### src/rtl/im_loader.sv
// Instruction-memory loader: receives a length-prefixed byte
// stream, writes 32-bit words and verifies an XOR checksum.
module im_loader #(
    parameter int IMEM_SIZE = 256
) (
    input  logic        CLK,
    input  logic        RST_N,
    input  logic        START,
    input  logic [7:0]  RX_DATA,
    input  logic        RX_VALID,
    output logic        RX_READY,
    output logic        WE,
    output logic [31:0] W_Addr,
    output logic [31:0] W_Ins,
    output logic        BUSY,
    output logic        DONE,
    output logic        ERR
);

    typedef enum logic [2:0] {
        S_IDLE,
        S_LEN0,
        S_LEN1,
        S_DATA,
        S_WRITE,
        S_CSUM
    } state_t;

    localparam logic [16:0] LP_MAX = 17'(IMEM_SIZE);

    state_t      r_state;
    state_t      w_next;
    logic [15:0] r_cnt;
    logic [1:0]  r_idx;
    logic [23:0] r_asm;
    logic [31:0] r_addr;
    logic [31:0] r_ins;
    logic [7:0]  r_csum;
    logic        r_done;
    logic        r_err;
    logic        w_acc;
    logic [15:0] w_len;
    logic        w_len_bad;

    assign RX_READY = (r_state == S_LEN0) || (r_state == S_LEN1) ||
                      (r_state == S_DATA) || (r_state == S_CSUM);
    assign WE       = (r_state == S_WRITE);
    assign BUSY     = (r_state != S_IDLE);
    assign W_Addr   = r_addr;
    assign W_Ins    = r_ins;
    assign DONE     = r_done;
    assign ERR      = r_err;

    assign w_acc     = RX_VALID && RX_READY;
    assign w_len     = {RX_DATA, r_cnt[7:0]};
    assign w_len_bad = (w_len == 16'd0) || ({1'b0, w_len} > LP_MAX);

    // State register.
    always_ff @(posedge CLK or negedge RST_N) begin
        if (!RST_N) r_state <= S_IDLE;
        else        r_state <= w_next;
    end

    // Next-state decode.
    always_comb begin
        w_next = r_state;
        unique case (r_state)
            S_IDLE:  if (START) w_next = S_LEN0;
            S_LEN0:  if (w_acc) w_next = S_LEN1;
            S_LEN1:  if (w_acc) w_next = w_len_bad ? S_IDLE : S_DATA;
            S_DATA:  if (w_acc && (r_idx == 2'd3)) w_next = S_WRITE;
            S_WRITE: w_next = (r_cnt == 16'd1) ? S_CSUM : S_DATA;
            S_CSUM:  if (w_acc) w_next = S_IDLE;
            default: w_next = S_IDLE;
        endcase
    end

    // Datapath: length, word assembly, address, checksum, result flags.
    always_ff @(posedge CLK or negedge RST_N) begin
        if (!RST_N) begin
            r_cnt  <= '0;
            r_idx  <= '0;
            r_asm  <= '0;
            r_addr <= '0;
            r_ins  <= '0;
            r_csum <= '0;
            r_done <= 1'b0;
            r_err  <= 1'b0;
        end else begin
            unique case (r_state)
                S_IDLE: begin
                    if (START) begin
                        r_cnt  <= '0;
                        r_idx  <= '0;
                        r_addr <= '0;
                        r_csum <= '0;
                        r_done <= 1'b0;
                        r_err  <= 1'b0;
                    end
                end
                S_LEN0: begin
                    if (w_acc) r_cnt <= {8'd0, RX_DATA};
                end
                S_LEN1: begin
                    if (w_acc) begin
                        if (w_len_bad) r_err <= 1'b1;
                        else           r_cnt <= w_len;
                    end
                end
                S_DATA: begin
                    if (w_acc) begin
                        r_csum <= r_csum ^ RX_DATA;
                        r_idx  <= r_idx + 2'd1;
                        // W_Ins only moves when the full word is ready
                        if (r_idx == 2'd3) r_ins <= {RX_DATA, r_asm};
                        else               r_asm <= {RX_DATA, r_asm[23:8]};
                    end
                end
                S_WRITE: begin
                    r_addr <= r_addr + 32'd4;
                    r_cnt  <= r_cnt - 16'd1;
                end
                S_CSUM: begin
                    if (w_acc) begin
                        r_done <= (RX_DATA == r_csum);
                        r_err  <= (RX_DATA != r_csum);
                    end
                end
                default: ;
            endcase
        end
    end

endmodule
### config.mk
export PLATFORM = asap7
export DESIGN_NAME = im_loader
export DESIGN_NICKNAME = d
export VERILOG_FILES = /design/src/rtl/im_loader.sv
export SDC_FILE = /design/constraint.sdc
export NUM_CORES = 1
export LEC_CHECK = 0
export BUFFER_PORTS_ARGS = -buffer_cell BUFx2_ASAP7_75t_R
export CORE_ASPECT_RATIO = 1.4
export CORE_MARGIN = 1.2
export CORE_UTILIZATION = 25
export CORNER = TC
export CTS_CLUSTER_DIAMETER = 20
export DETAILED_ROUTE_END_ITERATION = 10
export PLACE_DENSITY = 0.48
export SYNTH_ARGS = -nofsm -noshare
export SYNTH_HDL_FRONTEND = slang
export SYNTH_SLANG_ARGS = --single-unit
### constraint.sdc
# times in ps, capacitances in fF
create_clock -name CLK -period 305 [get_ports CLK]
set_input_delay 61 -clock CLK [delete_from_list [all_inputs] [get_ports CLK]]
set_output_delay 61 -clock CLK [all_outputs]
set_load 2 [all_outputs]
## Yosys cells after proc, flatten, opt, wreduce, memory -nomap -nowiden

Index checks and enable logic that the tools add are counted.

- $add $sub $neg: 3
- Bitwise gates (word level): 3
- Reduce and logical (&&, ||, !) cells: 24
- Multiplexer cells: 28
- $mul: 0
- Order comparisons: 1
- Equal/unequal tests: 17
- Div/mod/pow operators: 0
- Shift operators: 0

Operator list:

| cell | count |
|---|---|
| 16-bit 2-to-1 mux | 4 |
| 16-bit case mux with 4 select lines | 1 |
| 32-bit case mux with 2 select lines | 1 |
| 32-bit by 3-bit adder with 32-bit output (second input constant) | 1 |
| 32-bit 2-to-1 mux | 1 |
| 3-bit 2-to-1 mux | 6 |
| 3-bit case mux with 6 select lines | 1 |
| 16-bit by 1-bit equality test with 1-bit output (second input constant) | 1 |
| 16-bit by 9-bit greater-than comparator with 1-bit output (second input constant) | 1 |
| 16-bit zero test | 1 |
| 8-bit 2-to-1 mux | 2 |
| 8-bit case mux with 2 select lines | 1 |
| 16-bit by 1-bit subtractor with 16-bit output (second input constant) | 1 |
| 5-bit AND reduction | 3 |
| 2-bit inequality test (second input constant) | 7 |
| 3-bit AND reduction | 4 |
| 3-bit nonzero test | 3 |
| 8-bit equality test | 1 |
| 8-bit inequality test | 1 |
| 8-bit XOR | 1 |
| 3-bit by 2-bit equality test with 1-bit output (second input constant) | 2 |
| 3-bit equality test (second input constant) | 2 |
| 2-bit 2-to-1 mux | 3 |
| 2-bit nonzero test | 3 |
| other kinds (15) | 24 |

- Bits in read-only memories: 0
- Register bits after elaboration: 119
- Bits of input ports: 12
- Bits in writable memories: 0
- Latch bits: 0
- Memories: 0

## Longest topological paths before layout

Gate-level depths: netlist of run 1.

- Depth after elaboration: 8
- Mapped depth: 8
- Gate-level depth less buffers: 6

## Least setup slack after synthesis of run 1

Ideal clock, no wire load.

- Path type: register to register
- From: register r_addr[9] (netlist: W_Addr[9])
- To: register r_addr[18] (netlist: W_Addr[18])
- Slack: -30.0 ps
- Arrival time: 315.1 ps
- Period minus slack after synthesis: 335.0 ps
- Stages on the path, launching flop included: 8
- Buffers on the path: 1
- Cell sequence: DFFASRHQNx1 > OR4x1 > OR2x2 > OR5x1 > OR5x1 > BUFx6f > OAI21x1 > AND3x2

- Longest elaborated chain between the ends: 2

RTL lines:

| what | line | source |
|---|---|---|
| start: declaration | 36 | `logic [31:0] r_addr;` |
| start signal: assignment | 120 | `r_addr <= r_addr + 32'd4;` |
| 32-bit by 3-bit adder with 32-bit output | 120 |  |
| 32-bit case mux with 2 select lines | 90 | `unique case (r_state)` |

No other way between the ends.
A chain may end at the register's enable or synchronous reset.

## Final worst setup path of run 1

- From: register r_addr[11] (netlist: W_Addr[11])
- To: register r_addr[23] (netlist: W_Addr[23])

Same word-level chain as after synthesis.

==> results of run 1 <==
report_power, final:
| part | switching [uW] | internal (uW) |
|---|---|---|
| clock network | 209 | 467 |
| logic | 434 | 436 |
| registers | 112 | 602 |
cells by family (layout without fill, tap and decap cells):
logic type / count (synthesis) / after routing / synth area share, %
xor+xnor: 15 / 15 / 2.78
flops: 117 / 117 / 50.1
compound gates: 155 / 155 / 18.9
buf+inv: 114 / 287 / 6.61
simple gates: 210 / 210 / 21.5
other cells: 2 / 119 / 0.0989
sequential cells by signal, indices dropped and copies added (netlist names):
register,cells
W_Ins,32
r_idx,2
DONE,1
ERR,1
r_csum,8
r_state,3
r_asm,24
r_cnt,16
W_Addr,30
per-layer routing:
layer	wire length (um)	vias to the layer above
M2	777	3632
M4	118	57
M3	1040	210
M5	71	0
M6	0	0
M7	0	-
M1	-	2482
layout make-up:
class | count | area (sq um)
Multi-Input combinational cell | 380 | 38.6
Sequential cell | 117 | 44.4
Inverter | 87 | 3.89
Clock buffer | 26 | 6.84
Tap cell | 162 | 4.72
Fill cell | 1741 | 227
Clock inverter | 2 | 0.146
Tie cell | 119 | 5.21
Timing Repair Buffer | 172 | 15.0
Yosys cell counts (all sizes together), types with 2 or more instances:
cell type / count / share of area [%]
AND2: 45 / 4.4
AND3: 28 / 2.8
AND4: 9 / 1.0
AO21: 45 / 4.4
AO22: 5 / 0.74
AO221: 2 / 0.33
AO32: 9 / 1.2
AOI21: 29 / 3.8
BUF: 27 / 2.3
DFFASRHQN: 117 / 50
INV: 87 / 4.3
NAND2: 48 / 4.7
NOR2: 17 / 1.7
OA21: 37 / 4.3
OA211: 4 / 0.53
OAI21: 14 / 1.8
OAI22: 9 / 1.5
OR2: 19 / 1.9
OR3: 22 / 2.2
OR4: 15 / 1.8
OR5: 6 / 0.79
XNOR2: 15 / 2.8
what timing repair did:
action                                  4_1_cts  5_1_grt
setup buffers                                12       18
gates resized for setup                      11       16
endpoints found under the hold margin        21        3
hold buffers                                  1        1
pin swaps                                    10       20
endpoints found under the setup margin       22       38
worst max-delay path: stages (launching register included):
cell         delay (ps)
DFFASRHQNx1          63
OR4x1                47
OR2x2                26
OR5x1                49
OR5x1                43
BUFx6f               25
OAI21x1              13
AND3x2               28
metrics by stage:
stage               instances  cell area (sq um)  hold slack [ps]  util, %
finish                   1065                119             15.5     34.3
global route             1065                119             14.7     34.3
CTS                      1046                116             1.29     33.7
detailed placement       1005                108             60.3     31.2
global placement         1005                108             58.3     31.2
floorplan                 730               93.6             39.8        -
worst max path at each step:
stage,slack [ps],to,start
after floorplan,-21,W_Addr[18],W_Addr[9]
after global placement,-6,r_cnt[12],RX_DATA[7]
after detailed placement,-10,W_Addr[21],W_Addr[11]
after CTS,-12,W_Addr[23],r_state[0]
after global routing,-17,W_Addr[23],W_Addr[8]
final,-8,W_Addr[23],W_Addr[11]
==> results.ini, run 1 <==
[outcome]
outcome=finished, violations left
violations=negative setup slack

[floorplanning]
ios=81
die-width_um=18.3
std_cell_rows=81
start_util_pct=25.6
die_y_um=24.7
coreArea_sq_um=346
die-area_sq_um=451

[timing]
finClkSkew_ps=15.2
setup_viol=4
max_freq_mhz=3190
fin_tns_setup_ps=-27.4
tightest_slew_ps=88.9
slew_headroom_pct=72.2
worst_slack_ps=-8.29
slew_violations=0
hold_viol_final=0
rsz0062_at_grt=yes
post-route-min-period_ps=313
period_share_pct=103

[power_and_ir_drop]
vdd_drop_max_uv=6630
p_leak_uw=0.0981
p_total_uw=2260
power_density_nw_per_um2=19000

[critical_path]
cp.arrival_ps=370
r2r_start=W_Addr[11]
start_kind=register
r2r-end=W_Addr[23]
reg2regPathDepth=7
rrSetupSlack_ps=-8
endpoint_kind=register
worstPathMaxFanout=9
worstSetupPathType=register to register
crit_required_ps=362

[synth]
synth_top_flop_cell=DFFASRHQNx1
syn_inst=613
ys_warn_count=1
synth_seq_cells=117
ys_seq_area_share_pct=50.1
avgSynthCellArea_sq_um=0.144
async_flop_share_pct=100
syn-cell-area_sq_um=88.5
synthDistinctLibCells=30

[place]
io_buffers=78
dp_hpwl_um=1480
gp_congestion=0.523
dpl_worst_slack_ps=-9.69

[layout]
final_nets=906
areaGrowthSynthToFinish_pct=34.2
n_antenna_cell=0
final_cell_mix=117 x DFFASRHQNx1, 117 x TIEHIx1, 84 x INVx1
drive_gt1_share_pct=36.7

[routing]
via_count=6381
drt_iter0_drc=100
drc=0
totalWireLength_um=2010
ant_nets=0
avgViaCountPerCell=5.99
routedWlPerCell_um=1.89
dr.pass1.iters=2

[global_routing]
grt_busiest_layer=M3
grt_pass1_vias=5989
use_m2_pct=11.3
grt_max_degree=38
grtUsagem3_pct=11.8
grt_use_m4_pct=1.85
grt_usage_pct=5.57
grt_pass1_wl_um=3180
grt.overflow.total=0

[cts]
numClockSinks=117
clkTransAtPathRegs_ps=11
cts-buffers-inserted=17
cts.path.max_buffers=2
cts-root-buf=BUFx8
clk_latency_ps=85
tritoncts=built
h-tree-depth=4

[flow_run]
cap_violations=0

[min_path]
hp-class=input pin to asynchronous set/reset pin

Power figures use the tool's default switching activity.
==> run 2: changes to the inputs <==
--- a/config.mk
+++ b/config.mk
@@ -13,6 +13,7 @@
 export CTS_CLUSTER_DIAMETER = 20
 export DETAILED_ROUTE_END_ITERATION = 10
 export PLACE_DENSITY = 0.48
+export SETUP_SLACK_MARGIN = 10.0
 export SYNTH_ARGS = -nofsm -noshare
 export SYNTH_HDL_FRONTEND = slang
 export SYNTH_SLANG_ARGS = --single-unit
==> run 2 against run 1 <==
  * The run still ends with negative setup slack unresolved
  * Die area did not move
  * Largest cell class unchanged
  * Cell area increased by 0.29%
  * Clock power barely moved
==> results.ini, run 2 (synthesized netlist as in run 1, its figures left out) <==
[outcome]
violations=negative setup slack
outcome=finished, violations left

[routing]
route.m3.wl_um=1050
ant_nets=0
drt_iter0_drc=126
routedWlPerCell_um=1.88
route.m4.wl_um=111
via_count=6366
totalWireLength_um=2000
wl_m2_um=778
drc=0
avgViaCountPerCell=5.99
dr.pass1.iters=3

[place]
io_buffers=78
dp.cells=1003
dpl_worst_slack_ps=-7.02
dp_hpwl_um=1450
gp_congestion=0.515

[layout]
fin_cells=1063
nFillCells=1712
final_nets=901
drive_gt1_share_pct=37.1
final_cell_mix=117 x DFFASRHQNx1, 117 x TIEHIx1, 81 x INVx1
largest_reg_flops=32
areaGrowthSynthToFinish_pct=34.6
n_antenna_cell=0

[floorplanning]
die-area_sq_um=451
die_y_um=24.7
coreArea_sq_um=346
std_cell_rows=81
ios=81
start_util_pct=25.6
die-width_um=18.3

[cts]
cts-root-buf=BUFx8
cts-buffers-inserted=17
tritoncts=built
clkTransAtPathRegs_ps=12
h-tree-depth=4
numClockSinks=117
clk_latency_ps=80
cts.path.max_buffers=2

[timing]
slew_headroom_pct=63.8
setup_viol=10
fin_tns_setup_ps=-62.0
post-route-min-period_ps=315
worst_slack_ps=-9.79
tightest_slew_ps=116
hold_viol_final=0
finClkSkew_ps=7.58
period_share_pct=103
rsz0062_at_grt=yes
slew_violations=0
max_freq_mhz=3180

[global_routing]
grt_pass1_vias=6058
grt_pass1_wl_um=3150
grt_usage_pct=5.47
grt.overflow.total=0
grt_max_degree=37

[critical_path]
endpoint_kind=register
start_kind=register
worstPathMaxFanout=4
cp.arrival_ps=373
startpoint=W_Addr[8]
crit_required_ps=363
worstSetupPathType=register to register
r2r_start=W_Addr[8]

[power_and_ir_drop]
p_total_uw=2270
vdd_drop_max_uv=6040
p_leak_uw=0.0993
power_density_nw_per_um2=19100

[min_path]
hp-class=input pin to asynchronous set/reset pin

[flow_run]
cap_violations=0

## run 2: layout make-up
| cell class | count | area [sq um] | area share [%] |
|---|---|---|---|
| timing repair buffer | 167 | 15.0 | 12.6 |
| clock buffer | 22 | 6.21 | 5.22 |
| sequential | 117 | 44.4 | 37.2 |
| multi-input combinational | 380 | 38.7 | 32.5 |
| tie | 119 | 5.21 | 4.37 |
| inverter | 87 | 4.01 | 3.37 |
| tap | 162 | 4.72 | 3.97 |
| clock inverter | 9 | 0.831 | 0.698 |
## run 2: layer usage
layer	GRT usage, %	vias to the layer above	part of all wire, %
M3	11.6	207	53
M6	0	0	0
M2	11.2	3632	39
M1	-	2475	-
M7	0	-	0
M4	2.01	52	5.5
M5	1.85	0	2.9
## run 2: final timing paths
| check | cells after the start | slack (ps) | end |
|---|---|---|---|
| max | 7 | -10 | W_Addr[20] |
| min | 2 | 11 | r_asm[5] |
| max reg2reg | 7 | -10 | W_Addr[20] |
| min reg2reg | 1 | 59 | DONE |
| max in group asynchronous | 3 | 192 | r_cnt[11] |
| min in group CLK | 3 | 27 | r_asm[20] |
## run 2: repair_timing
action	4_1_cts	5_1_grt
resized for setup	22	25
hold buffers	1	0
endpoints found under the setup margin	56	69
endpoints found under the hold margin	16	0
setup buffers	12	15
cloned	0	1
pin swaps	17	31
## run 2: metrics by stage
stage | hold slack, ps | util (%) | area [sq um]
after floorplan | 39.8 | - | 93.7
after global placement | 58.2 | 31.2 | 108
after detailed placement | 59.2 | 31.2 | 108
after CTS | 13.8 | 33.7 | 117
after global routing | 12.3 | 34.4 | 119
final | 11.3 | 34.4 | 119
## run 2: worst max-delay path, cell delays in order, from the launching register on
cell and delay, ps:
DFFASRHQNx1 61, BUFx3 24, OR4x1 37, OR3x1 30, OR4x1 49, OR4x1 44
XNOR2x2 31, AND2x2 19
## run 2: where the power goes
part | switching, uW | leakage (uW) | internal [uW]
sequential | 111 | 0.0186 | 602
combinational | 438 | 0.0700 | 444
clock | 235 | 0.0107 | 442
==> run 3: changes to the inputs <==
--- a/config.mk
+++ b/config.mk
@@ -10,6 +10,7 @@
 export CORE_MARGIN = 1.2
 export CORE_UTILIZATION = 25
 export CORNER = TC
+export CTS_BUF_LIST = BUFx8_ASAP7_75t_R
 export CTS_CLUSTER_DIAMETER = 20
 export DETAILED_ROUTE_END_ITERATION = 10
 export PLACE_DENSITY = 0.48
==> run 3 against run 2 <==
  * The run still ends with negative setup slack unresolved
  * Die area unchanged
  * Combinational power fell by 2%
  * Register-to-register slack gained 4 ps
  * Maximum frequency grew 1.3%
  * Power fell by 11%
  * Critical endpoint unchanged
  * Largest power group unchanged
==> results.ini, run 3 (synthesized netlist as in run 1, its figures left out) <==
[min_path]
hp-class=input pin to asynchronous set/reset pin

[floorplanning]
std_cell_rows=81
die-area_sq_um=451
die_y_um=24.7
start_util_pct=25.6
ios=81
die-width_um=18.3
coreArea_sq_um=346

[routing]
route.m4.wl_um=116
wl_m2_um=774
ant_nets=0
routedWlPerCell_um=1.88
dr.pass1.iters=3
drt_iter0_drc=99
avgViaCountPerCell=5.99
route.m3.wl_um=1050
totalWireLength_um=2000
drc=0
via_count=6365

[place]
gp_congestion=0.515
dp_hpwl_um=1450
io_buffers=78

[timing]
period_share_pct=102
hold_viol_final=0
rsz0062_at_grt=yes
slew_headroom_pct=63.8
slew_violations=0
max_freq_mhz=3220
hold-worst-slack_ps=11.7
setup_viol=7
fin_tns_setup_ps=-22.6
post-route-min-period_ps=311
tightest_slew_ps=116
finClkSkew_ps=4.71
worst_slack_ps=-5.88

[critical_path]
cp.arrival_ps=358
endpoint_kind=register
worstSetupPathType=register to register
start_kind=register
worstPathMaxFanout=4
r2r_start=W_Addr[8]
crit_required_ps=352
startpoint=W_Addr[8]

[power_and_ir_drop]
vdd_drop_max_uv=5570
p_total_uw=2020
switchingPower_uw=741
power.share.sequential_pct=35.2
combPwrFrac_pct=42.9
p_clk_share_pct=21.9
p_leak_uw=0.0935
power_density_nw_per_um2=17400
swShare_pct=36.6
p_int_uw=1280

[global_routing]
grt_pass1_wl_um=3170
grt_pass1_vias=6093
grt_max_degree=37
grt_usage_pct=5.50
grt.overflow.total=0

[layout]
utilization_pct=33.6
areaGrowthSynthToFinish_pct=31.3
largest_reg_flops=32
n_antenna_cell=0
final_cell_mix=117 x DFFASRHQNx1, 117 x TIEHIx1, 82 x INVx1
drive_gt1_share_pct=37.1
final_nets=901

[cts]
cts.path.max_buffers=2
clk_latency_ps=65
numClockSinks=117
cts-root-buf=BUFx8
cts-buffers-inserted=17
tritoncts=built
h-tree-depth=4
clkTransAtPathRegs_ps=15

[outcome]
violations=negative setup slack
outcome=finished, violations left

[flow_run]
cap_violations=0

==> run 3: cell count changes in the layout (fill, tap and decap cells not counted), sizes merged <==
cell	delta
BUF	-1
INV	+1
==> run 3: critical path, cell delays in order (launching register included) <==
cell         delay, ps
DFFASRHQNx1         61
BUFx3               24
OR4x1               37
OR3x1               28
OR4x1               49
OR4x1               46
XNOR2x2             31
AND2x2              19
==> run 3: metrics by stage <==
stage,cell area (sq um),setup slack [ps],instances
after floorplan,93.7,-20.6,730
after global placement,108,-4.71,1003
after detailed placement,108,-7.02,1003
after CTS,115,-9.73,1052
after global routing,116,-13.7,1063
final,116,-5.88,1063
==> run 3: final timing paths <==
check	end	slack (ps)	depth (start not counted)
hold reg to reg	DONE	58	1
min in group CLK	r_asm[20]	42	3
hold / removal	W_Ins[6]	12	1
max in group asynchronous	r_cnt[11]	199	2
setup reg to reg	W_Addr[20]	-6	7
setup / recovery	W_Addr[20]	-6	7
==> run 3: cell type report <==
cell class | instances | area [sq um]
Fill cell | 1735 | 230
Sequential cell | 117 | 44.4
Multi-Input combinational cell | 380 | 38.7
Timing Repair Buffer | 167 | 14.7
Tie cell | 119 | 5.21
Tap cell | 162 | 4.72
Inverter | 87 | 3.92
Clock buffer | 21 | 3.67
Clock inverter | 10 | 0.889
==> run 3: power groups by stage <==
stage / combinational (uW) / clock [uW] / sequential (uW)
final: 867 / 443 / 712
after global routing: 917 / 470 / 723
after CTS: 850 / 454 / 714
after detailed placement: 801 / 0 / 723
after global placement: 799 / 0 / 723
after floorplan: 597 / 0 / 710
==> run 3: routing by layer <==
metal	GRT usage [%]	share of wire [%]
M6	0	0
M2	11.2	39
M4	2.01	5.8
M5	1.85	3.0
M7	0	0
M3	11.7	52
==> run 3: what timing repair did <==
item / CTS / global route
setup buffers: 17 / 11
endpoints found under the setup margin: 50 / 48
hold buffers: 0 / 0
resized for setup: 18 / 16
pin swaps: 19 / 24
gates cloned: 2 / 0
